**config.mk**
```make
export PLATFORM = ihp-sg13g2
export DESIGN_NAME = prio_arbiter_n
export DESIGN_NICKNAME = d
export VERILOG_FILES = /design/src/rtl/arb_pkg.sv /design/src/rtl/prio_pick.sv /design/src/rtl/prio_arbiter_n.sv
export SDC_FILE = /design/constraint.sdc
export NUM_CORES = 1
export LEC_CHECK = 0
export BUFFER_PORTS_ARGS = -buffer_cell sg13g2_buf_2
export CORE_MARGIN = 20
export CORE_UTILIZATION = 55
export CTS_CLUSTER_DIAMETER = 40
export DETAILED_ROUTE_END_ITERATION = 16
export PLACE_DENSITY = 0.84
export REMOVE_ABC_BUFFERS = 1
export SLEW_MARGIN = 20
export SYNTH_ARGS = -nofsm -noshare
export SYNTH_HDL_FRONTEND = slang
export SYNTH_SLANG_ARGS = --single-unit
```
**constraint.sdc**
```tcl
create_clock -name clk -period 2.41 [get_ports clk]
set_input_delay 0.241 -clock clk [delete_from_list [all_inputs] [get_ports clk]]
set_output_delay 0.241 -clock clk [all_outputs]
set_load 0.01 [all_outputs]
```
**src/rtl/arb_pkg.sv**
```systemverilog
// Shared types and helpers for the registered priority arbiter.
package arb_pkg;

  typedef enum logic [0:0] {
    ARB_IDLE  = 1'b0,
    ARB_GRANT = 1'b1
  } arb_state_t;

  // Widest requester vector the index helper supports.
  localparam int unsigned MaxN = 64;

  function automatic int unsigned onehot_to_idx(input logic [MaxN-1:0] oh);
    int unsigned idx = 0;
    for (int unsigned i = 0; i < MaxN; i++) begin
      if (oh[i]) idx = i;
    end
    return idx;
  endfunction

endpackage

```
**src/rtl/prio_pick.sv**
```systemverilog
// Combinational highest-set-bit picker: one-hot, binary index and any flag.
module prio_pick
  import arb_pkg::*;
#(
  parameter int unsigned N = 8,
  parameter int unsigned W = $clog2(N)
) (
  input  logic [N-1:0] vec_i,
  output logic [N-1:0] onehot_o,
  output logic [W-1:0] idx_o,
  output logic         any_o
);

  logic [MaxN-1:0] oh_ext;

  always_comb begin
    onehot_o = '0;
    for (int unsigned i = 0; i < N; i++) begin
      if (vec_i[i]) begin
        onehot_o    = '0;
        onehot_o[i] = 1'b1;
      end
    end
    oh_ext         = '0;
    oh_ext[N-1:0]  = onehot_o;
    idx_o          = W'(onehot_to_idx(oh_ext));
    any_o          = |vec_i;
  end

endmodule

```
**src/rtl/prio_arbiter_n.sv**
```systemverilog
// Registered N-requester priority arbiter with grant locking and hold-limit preemption.
// Optional round-robin search order is enabled by defining ROUND_ROBIN_EN.
module prio_arbiter_n
  import arb_pkg::*;
#(
  parameter int unsigned N        = 8,
  parameter int unsigned MAX_HOLD = 16,
  localparam int unsigned W       = $clog2(N)
) (
  input  logic         clk,
  input  logic         rst_n,
  input  logic [N-1:0] req,
  output logic [N-1:0] grant,
  output logic [W-1:0] grant_idx,
  output logic         grant_valid,
  output logic         preempt
);

  // Keeps the counter at least one bit wide when the timeout is disabled.
  localparam int unsigned HW = (MAX_HOLD > 0) ? $clog2(MAX_HOLD + 1) : 1;

  arb_state_t   state_q, state_d;
  logic [N-1:0] grant_q, grant_d;
  logic [W-1:0] grant_idx_q, grant_idx_d;
  logic         grant_valid_q, grant_valid_d;
  logic         preempt_q, preempt_d;
  logic [HW-1:0] hold_q, hold_d;
  logic [N-1:0] mask_q, mask_d;

  logic [N-1:0] req_eff;
  logic [N-1:0] pick_in, pick_oh, win_oh;
  logic [W-1:0] pick_idx, win_idx;
  logic         pick_any;
  logic         timeout;

  assign req_eff = req & ~mask_q;
  assign timeout = (MAX_HOLD > 0) && (hold_q == HW'(MAX_HOLD - 1));

  prio_pick #(
    .N(N),
    .W(W)
  ) u_pick (
    .vec_i   (pick_in),
    .onehot_o(pick_oh),
    .idx_o   (pick_idx),
    .any_o   (pick_any)
  );

`ifdef ROUND_ROBIN_EN
  logic [W-1:0] ptr_q, ptr_d;
  logic [W-1:0] src;

  // Rotate so index ptr-1 lands on the top (highest priority) position.
  always_comb begin
    pick_in = '0;
    win_oh  = '0;
    src     = '0;
    for (int unsigned j = 0; j < N; j++) begin
      src          = W'((j + 32'(ptr_q)) % N);
      pick_in[j]   = req_eff[src];
      win_oh[src]  = pick_oh[j];
    end
    win_idx = W'((32'(pick_idx) + 32'(ptr_q)) % N);
  end
`else
  assign pick_in = req_eff;
  assign win_oh  = pick_oh;
  assign win_idx = pick_idx;
`endif

  always_comb begin
    state_d       = state_q;
    grant_d       = grant_q;
    grant_idx_d   = grant_idx_q;
    grant_valid_d = grant_valid_q;
    preempt_d     = 1'b0;
    hold_d        = hold_q;
    mask_d        = mask_q;
`ifdef ROUND_ROBIN_EN
    ptr_d         = ptr_q;
`endif
    unique case (state_q)
      ARB_IDLE: begin
        // The mask covers exactly one arbitration edge.
        mask_d = '0;
        if (pick_any) begin
          state_d       = ARB_GRANT;
          grant_d       = win_oh;
          grant_idx_d   = win_idx;
          grant_valid_d = 1'b1;
          hold_d        = '0;
`ifdef ROUND_ROBIN_EN
          ptr_d         = win_idx;
`endif
        end
      end
      ARB_GRANT: begin
        if (!req[grant_idx_q] || timeout) begin
          state_d       = ARB_IDLE;
          grant_d       = '0;
          grant_idx_d   = '0;
          grant_valid_d = 1'b0;
          hold_d        = '0;
          // A simultaneous drop wins over the timeout: no preempt, no mask.
          if (req[grant_idx_q]) begin
            preempt_d = 1'b1;
            mask_d    = grant_q;
          end
        end else if (MAX_HOLD > 0) begin
          hold_d = hold_q + HW'(1);
        end
      end
      default: state_d = ARB_IDLE;
    endcase
  end

  always_ff @(posedge clk or negedge rst_n) begin
    if (!rst_n) begin
      state_q       <= ARB_IDLE;
      grant_q       <= '0;
      grant_idx_q   <= '0;
      grant_valid_q <= 1'b0;
      preempt_q     <= 1'b0;
      hold_q        <= '0;
      mask_q        <= '0;
`ifdef ROUND_ROBIN_EN
      ptr_q         <= '0;
`endif
    end else begin
      state_q       <= state_d;
      grant_q       <= grant_d;
      grant_idx_q   <= grant_idx_d;
      grant_valid_q <= grant_valid_d;
      preempt_q     <= preempt_d;
      hold_q        <= hold_d;
      mask_q        <= mask_d;
`ifdef ROUND_ROBIN_EN
      ptr_q         <= ptr_d;
`endif
    end
  end

  assign grant       = grant_q;
  assign grant_idx   = grant_idx_q;
  assign grant_valid = grant_valid_q;
  assign preempt     = preempt_q;

endmodule

```
==> results.yml, run 1 <==
status:
  outcome: "finished, final reports clean"
cts:
  postCtsSetupRepairBufs: 0
  ctsResizeCount: 0
  path_clk_slew_ns: 0.08
  h-tree-depth: 2
  cts.sinks: 27
  clockBufferDepth: 2
  clock_latency_ns: 0.21
  cts-buffers-inserted: 5
  ctsHoldBuffers: 0
  cts-root-buf: "buf_2"
  cts_tree: "done"
critical_path:
  critical_path_class: "register to register"
  cp_slowest_cell: "dfrbpq_1"
  cp-end-kind: "register"
  reg2regPathDepth: 5
  critPathLaunchType: "register"
  critPathRequiredTime_ns: 2.51
  cp.arrival_ns: 1.45
  crit_path_max_fanout: 7
  cp_cell_sequence: "mux2_1, mux4_1, and3_2, or2_1, a21o_1"
  slowest_delay_ns: 0.29
  r2r_slack_ns: 1.06
sta:
  layout_setup_ws_ns: 1.06
  tns_ns: 0
  setup_viol: 0
  finalCriticalPeriod_ns: 1.35
  hold_violations: 0
  max_slew_margin_pct: 90.9
  finalCritPeriodShare_pct: 56.1
  max_freq_mhz: 740
  slew_viol_final: 0
  worst_slew_pin_slew_ns: 0.228
  drv_fanout: 0
  rsz0062_at_grt: "no"
  fin_skew_ns: 0.00894
placement:
  place_ws_ns: 1.07
  dpl_cell_area_um2: 2690
  place.gp.congestion: 0.494
  hpwl_um: 3360
  io_buffer_count: 22
power_and_ir_drop:
  power.total_w: 0.00117
  clkPwrFrac_pct: 11.3
  p_seq_share_pct: 65.1
  vdd_drop_max_mv: 6.17
  intPower_w: 0.000871
  p_leak_nw: 110
  powerDensity_nw_per_um2: 426
  power_frac_comb_pct: 23.7
  swShare_pct: 25.2
  power.switching_w: 0.000293
yosys:
  synth_xor_area_share_pct: 0
  syn_inst: 139
  ys_ff_latch: 27
  synth_compound_area_share_pct: 18.0
  synth.distinct_cells: 26
  synth_comb_area_leader: "simple AND/OR/NAND/NOR gates"
  synth-simple-area-share_pct: 21.2
  syn_area_um2: 2470
  synth_warnings: 1
  ys_seq_area_share_pct: 53.6
  synth.avg_cell_area_um2: 17.8
  synth.area.mux_share_pct: 4.49
cells_and_area:
  nNetsFinal: 182
  multiInputGateArea_um2: 1080
  final_cell_mix: "27 x buf_2, 27 x dfrbpq_1, 20 x a21o_1"
  drive_gt1_share_pct: 18.7
  antennaDiodeCount: 0
  stdcell_area_um2: 2740
  final_util_pct: 63.9
  layout-area-overhead-vs-synth_pct: 11.0
  seq_area_um2: 1320
  fill_cells: 217
global_route:
  grtUsageTotal_pct: 5.69
  grt_max_degree: 9
  grt_pass1_vias: 1123
  antenna_found_initial: 0
  grt_pass1_wl_um: 6850
  grt_remaining_overflow: 0
floorplanning:
  num_tap_cells: 0
  num_rows: 17
  die_w_um: 107
  ioPinCount: 23
  coreArea_um2: 4290
  start_util_pct: 57.6
  die-height_um: 107
  die-area_um2: 11400
route:
  wl_um: 4330
  num_vias: 1101
  first_pass_iters: 4
  first_iter_violations: 64
  via_per_inst: 6.44
  detail_route.wl_per_cell_um: 25.3
  remaining_drc_errors: 0
  ant_nets: 0
job:
  cap_violations: 0
min_path:
  hp-class: "input port to async pin"
per-layer routing:
layer	GRT usage [%]	routed length (um)	vias to the layer above
Metal5	0	2	-
Metal1	-	-	572
Metal3	9.63	2010	13
Metal4	0	88	2
Metal2	13.6	2220	514
cell type report:
class / instances / area share [%]
Timing Repair Buffer: 28 / 8.88
Inverter: 8 / 1.59
Clock inverter: 1 / 0.199
Multi-Input combinational cell: 102 / 39.4
Clock buffer: 5 / 1.66
Sequential cell: 27 / 48.3
cells in the mapped netlist:
master    count  area [um^2]
dfrbpq_1     27         1320
a21o_1       20          254
a21oi_1      10         90.7
nand2b_1     10         90.7
and2_1        9         81.6
nand2_1       9         65.3
inv_1         8         43.5
o21ai_1       7         63.5
nor3_1        6         54.4
nor2b_1       5         45.4
mux2_1        4         72.6
nand4_1       4         43.5
nand3_1       3         27.2
nor2_1        3         21.8
a22oi_1       2         21.7
or2_1         2         18.1
a21oi_2       1         14.5
and3_1        1         12.7
and3_2        1         12.7
buf_2         1         9.07
buf_4         1         14.5
mux4_1        1         38.1
nand2_2       1         10.9
nor2_2        1         10.9
nor3_2        1         16.3
nor4_1        1         10.9
state kept, by name, summed over array words and instances, names as in the netlist:
name / flops
grant: 8
grant_idx: 3
grant_valid: 1
hold_q: 5
mask_q: 8
preempt: 1
state_q: 1
cells by family (layout without fill, tap and decap cells):
| kind of cell | Yosys count | count (layout) |
|---|---|---|
| mux | 5 | 5 |
| compound gates | 40 | 40 |
| simple gates | 57 | 57 |
| buf+inv | 10 | 42 |
| flops | 27 | 27 |
worst paths after layout:
| kind | from | end |
|---|---|---|
| setup / recovery | grant_idx[2] | grant[1] |
| hold / removal | rst_n | hold_q[4] |
| setup reg to reg | grant_idx[2] | grant[1] |
| hold reg to reg | hold_q[4] | hold_q[4] |
| max in group asynchronous | rst_n | grant[1] |
| min in group clk | req[0] | grant[0] |
worst max-delay path, delay by kind of cell, from the launching register on:
| kind | cells | cell delay [ns] |
|---|---|---|
| DFF | 1 | 0.29 |
| and+or+nand+nor | 2 | 0.34 |
| muxes | 2 | 0.46 |
| AOI/OAI and AO/OA | 1 | 0.14 |
through the flow:
step	cells	hold slack, ns
after floorplan	137	0.260
after global placement	165	0.273
after detailed placement	165	0.289
after CTS	171	0.231
after global routing	171	0.212
final	171	0.234
power by group through the flow:
stage | Combinational [W] | Sequential (W) | Clock [W]
finish | 0.000276 | 0.000758 | 0.000131
global route | 0.000306 | 0.000764 | 0.000151
CTS | 0.000276 | 0.000757 | 0.000136
detailed placement | 0.000273 | 0.000771 | 0
global placement | 0.000268 | 0.000766 | 0
floorplan | 0.000163 | 0.000774 | 0
Note: power is estimated with default switching activity, not from simulation.
==> run 2, diff against run 1 <==
- clock period: 2.41 -> 1.3 ns (I/O delays scaled with it)
==> run 2 against run 1 <==
  * Sequential cell count is the same
  * Clock skew up 0.0011 ns
  * Sequential power increased by 86%
  * Total power increased by 89%
  * Final cell count is 3.5% higher
  * Critical path type unchanged
  * Die area did not move
  * Clock power up 86%
  * Non-clock buffer count up 6
  * Via count is 3.5% higher
  * Wire length is 7.9% higher
  * Setup slack got worse by 1.0 ns
==> results.yml, run 2 (synthesis results as in run 1) <==
route:
  detail_route.wl_per_cell_um: 26.4
  via_per_inst: 6.44
  wl_um: 4670
  wirelength_metal2_um: 2510
  remaining_drc_errors: 0
  ant_nets: 0
  first_iter_violations: 129
  first_pass_iters: 4
  wl_metal3_um: 2020
  num_vias: 1140
  top_layer_used: "Metal4"
  wl_metal4_um: 145
sta:
  layout_setup_ws_ns: 0.0399
  slew_viol_final: 0
  setup_viol: 0
  hold_violations: 0
  worst_slew_pin_slew_ns: 0.223
  max_slew_margin_pct: 91.1
  finalCritPeriodShare_pct: 96.9
  drv_fanout: 0
  fin_skew_ns: 0.0100
  max_freq_mhz: 794
  whs_ns: 0.130
  rsz0062_at_grt: "no"
  finalCriticalPeriod_ns: 1.26
cts:
  cts-buffers-inserted: 5
  ctsHoldBuffers: 0
  clock_latency_ns: 0.22
  clockBufferDepth: 2
  path_clk_slew_ns: 0.08
  cts_tree: "done"
  cts.sinks: 27
  h-tree-depth: 2
  cts-root-buf: "buf_2"
cells_and_area:
  final_util_pct: 65.0
  final_cell_mix: "28 x buf_2, 26 x dfrbpq_1, 20 x a21o_1"
  drive_gt1_share_pct: 19.8
  fill_cells: 208
  seq_area_um2: 1320
  nNetsFinal: 188
  final_common_cell: "buf_2"
  antennaDiodeCount: 0
  multiInputGateArea_um2: 1080
  layout-area-overhead-vs-synth_pct: 12.9
  stdcell_area_um2: 2790
  stdcell_count: 177
power_and_ir_drop:
  p_leak_nw: 108
  vdd_drop_max_mv: 9.24
  powerDensity_nw_per_um2: 791
floorplanning:
  die-area_um2: 11400
  coreArea_um2: 4290
  num_tap_cells: 0
  ioPinCount: 23
  num_rows: 17
  die-height_um: 107
  die_w_um: 107
  start_util_pct: 57.6
placement:
  dpl_cell_area_um2: 2720
  place_inst: 169
  place.gp.congestion: 0.495
  place_ws_ns: -0.0106
  hpwl_um: 3680
  io_buffer_count: 22
critical_path:
  crit_path_max_fanout: 7
  cp.arrival_ns: 1.36
  critPathRequiredTime_ns: 1.40
  slowest_delay_ns: 0.26
  critPathLaunchType: "register"
  cp_slowest_cell: "mux4_1"
  critical_path_class: "register to register"
  cp_cell_sequence: "mux2_1, mux4_1, and3_2, or2_2, a21o_1"
  cp-end-kind: "register"
  reg2regPathDepth: 5
global_route:
  antenna_found_initial: 0
  grt_pass1_wl_um: 7390
  grtUsageTotal_pct: 6.13
  grt_remaining_overflow: 0
  grt_pass1_vias: 1185
  grt_max_degree: 9
status:
  outcome: "finished, final reports clean"
job:
  cap_violations: 0
min_path:
  hp-class: "input port to register"
  min_delay_path_depth: 3
==> run 2: cell types whose count changed in the layout (fill, tap and decap cells not counted) <==
| cell | before | now |
|---|---|---|
| or2_1 | 2 | 1 |
| buf_2 | 27 | 28 |
| dfrbpq_2 | 0 | 1 |
| dfrbpq_1 | 27 | 26 |
| or2_2 | 0 | 1 |
| buf_1 | 6 | 11 |
==> run 2: stage by stage <==
stage | setup TNS [ns] | total power (W)
finish | 0 | 0.00220
global route | 0 | 0.00230
CTS | 0 | 0.00218
detailed placement | -0.0431 | 0.00196
global placement | 0 | 0.00192
floorplan | 0 | 0.00174
==> run 2: where the power goes <==
part / switching, W / total, W / internal, W
Sequential: 0.000105 / 0.00141 / 0.00130
Combinational: 0.000296 / 0.000553 / 0.000257
Clock: 0.000164 / 0.000244 / 0.0000797
Total: 0.000565 / 0.00220 / 0.00164
==> run 2: final cells by class <==
type | instances | share of cell area [%]
multi-input cells | 102 | 38.7
clock buffers | 5 | 1.63
clock inverters | 1 | 0.195
flip-flops and latches | 27 | 47.5
inverters | 8 | 1.56
repair buffers | 34 | 10.4
==> run 2: final timing paths <==
check,startpoint,end,slack (ns)
worst max-delay path,grant_idx[2],grant[2],0.04
worst min-delay path,req[0],grant[0],0.13
worst max register to register,grant_idx[2],grant[2],0.04
worst min register to register,hold_q[4],hold_q[4],0.30
max in group asynchronous,rst_n,preempt,0.78
min in group asynchronous,rst_n,grant_idx[2],0.15
==> run 2: metal layers <==
metal   global-route usage [%]  vias up
Metal1                       -      583
Metal4                       0        0
Metal5                       0        -
Metal3                    9.18       32
Metal2                    16.3      525
==> run 2: what timing repair did <==
item | in CTS | in global routing
resized for setup | 1 | 2
endpoints found under the setup margin | 7 | 10
gates cloned | 0 | 0
pin swaps | 0 | 2
setup buffers | 0 | 2
endpoints found under the hold margin | 0 | 0
==> run 2: worst max-delay path: cells and delay by family (launching register included) <==
| family | cells | cell delay (ns) |
|---|---|---|
| flops | 1 | 0.25 |
| compound gates | 1 | 0.13 |
| simple gates | 2 | 0.32 |
| mux | 2 | 0.45 |
==> run 3, diff against run 2 <==
- CORE_UTILIZATION: 55 -> 56
- CTS_BUF_LIST: default -> sg13g2_buf_16
- PLACE_DENSITY: 0.84 -> 0.81
==> run 3 against run 2 <==
  * Fmax rose by 1.2%
  * Total power rose by 24%
  * Via count fell by 1.6%
  * Sequential cell count did not move
  * Final area rose by 5.6%
  * Non-clock buffer count fell by 3
  * Hold slack improved by 0.096 ns
  * Critical path type unchanged
  * Combinational power fell by 5.2%
  * First-iteration DRC count fell by 19%
  * Largest power group unchanged
  * Sequential power barely moved
==> results.yml, run 3 (synthesis results as in run 1) <==
cells_and_area:
  fill_cells: 168
  drive_gt1_share_pct: 19.0
  nNetsFinal: 185
  antennaDiodeCount: 0
  layout-area-overhead-vs-synth_pct: 19.3
  final_cell_mix: "26 x dfrbpq_1, 22 x buf_2, 20 x a21o_1"
  final_common_cell: "dfrbpq_1"
critical_path:
  critPathLaunchType: "register"
  r2r_slack_ns: 0.05
  critical_path_class: "register to register"
  r2r_start: "grant_idx[2]"
  critPathRequiredTime_ns: 1.31
  cp-end-kind: "register"
  timing.rr.end: "grant_idx[1]"
  crit_start: "grant_idx[2]"
  crit_path_max_fanout: 7
  reg2regPathDepth: 5
  cp.arrival_ns: 1.26
power_and_ir_drop:
  p_seq_share_pct: 52.2
  clkPwrFrac_pct: 28.7
  p_leak_nw: 86.7
  power.switching_w: 0.000608
  vdd_drop_max_mv: 5.10
  swShare_pct: 22.3
  powerDensity_nw_per_um2: 928
  intPower_w: 0.00212
  power_frac_comb_pct: 19.2
placement:
  io_buffer_count: 22
  place.gp.congestion: 0.494
  hpwl_um: 3590
sta:
  whs_ns: 0.226
  hold_violations: 0
  worst_slew_pin_slew_ns: 0.236
  finalCriticalPeriod_ns: 1.25
  drv_fanout: 0
  slew_viol_final: 0
  max_slew_margin_pct: 90.6
  setup_viol: 0
  rsz0062_at_grt: "no"
  max_freq_mhz: 803
  tns_ns: 0
  finalCritPeriodShare_pct: 95.8
  fin_skew_ns: 0.000754
floorplanning:
  num_rows: 16
  num_tap_cells: 0
  die-area_um2: 11300
  die-height_um: 106
  coreArea_um2: 3980
  die_w_um: 106
  start_util_pct: 62.0
  ioPinCount: 23
cts:
  h-tree-depth: 2
  ctsHoldBuffers: 0
  cts-root-buf: "buf_16"
  clock_latency_ns: 0.13
  cts_tree: "done"
  path_clk_slew_ns: 0.02
  cts-buffers-inserted: 5
  clockBufferDepth: 2
  cts.sinks: 27
route:
  detail_route.wl_per_cell_um: 26.0
  first_iter_violations: 104
  via_per_inst: 6.45
  ant_nets: 0
  wl_um: 4520
  first_pass_iters: 4
  remaining_drc_errors: 0
  num_vias: 1122
min_path:
  hp-class: "input port to register"
  hold_path_end: "grant[0]"
  min_delay_path_depth: 3
  min_from: "req[0]"
global_route:
  grt_pass1_wl_um: 7340
  antenna_found_initial: 0
  grt_max_degree: 9
  grt_pass1_vias: 1192
  grtUsageTotal_pct: 5.94
  grt_remaining_overflow: 0
status:
  outcome: "finished, final reports clean"
job:
  cap_violations: 0
==> run 3: per-layer routing <==
metal,wire [um],vias to the layer above,GRT usage (%)
Metal5,0,-,0
Metal4,119,0,0
Metal3,1950,24,8.72
Metal2,2450,518,16.0
Metal1,-,580,-
==> run 3: worst max-delay path: stages (launching register included) <==
cell,delay (ns)
dfrbpq_2,0.22
mux2_1,0.17
mux4_1,0.25
and3_2,0.14
or2_1,0.19
a21o_1,0.15
==> run 3: power groups by stage <==
| stage | registers [W] | clock network [W] | logic (W) |
|---|---|---|---|
| after global routing | 0.00144 | 0.000809 | 0.000574 |
| after CTS | 0.00142 | 0.000792 | 0.000525 |
| after detailed placement | 0.00143 | 0 | 0.000516 |
| after floorplan | 0.00143 | 0 | 0.000302 |
| final | 0.00142 | 0.000782 | 0.000524 |
| after global placement | 0.00141 | 0 | 0.000509 |
==> run 3: cell type report <==
type / instances / area, um^2 / area share [%]
flip-flops and latches: 27 / 1320 / 45.0
inverters: 8 / 43.5 / 1.48
multi-input cells: 102 / 1080 / 36.6
clock inverters: 1 / 5.44 / 0.185
clock buffers: 5 / 227 / 7.71
repair buffers: 31 / 265 / 9.00
==> run 3: how the worst max path moves through the flow <==
stage,endpoint,cells past startpoint
2_1_floorplan,grant[4],5
3_3_place_gp,grant_idx[1],5
3_5_place_dp,grant_idx[1],5
4_1_cts,grant_idx[1],5
5_1_grt,grant[6],5
6_report,grant_idx[1],5
==> run 3: what timing repair did <==
item	in CTS	in global routing
setup endpoints to repair	0	7
setup buffers	0	0
resized for setup	0	1
endpoints found under the hold margin	0	0
==> run 3: through the flow <==
| step | instance area [um^2] | std cells | util, % | power [W] | worst slack [ns] |
|---|---|---|---|---|---|
| global placement | 2710 | 168 | 68.1 | 0.00192 | 0.0643 |
| detailed placement | 2710 | 168 | 68.1 | 0.00194 | 0.0258 |
| CTS | 2940 | 174 | 74.0 | 0.00273 | 0.0164 |
| floorplan | 2440 | 137 | - | 0.00174 | 0.114 |
| global route | 2940 | 174 | 74.0 | 0.00282 | 0.00875 |
| finish | 2940 | 174 | 74.0 | 0.00273 | 0.0546 |
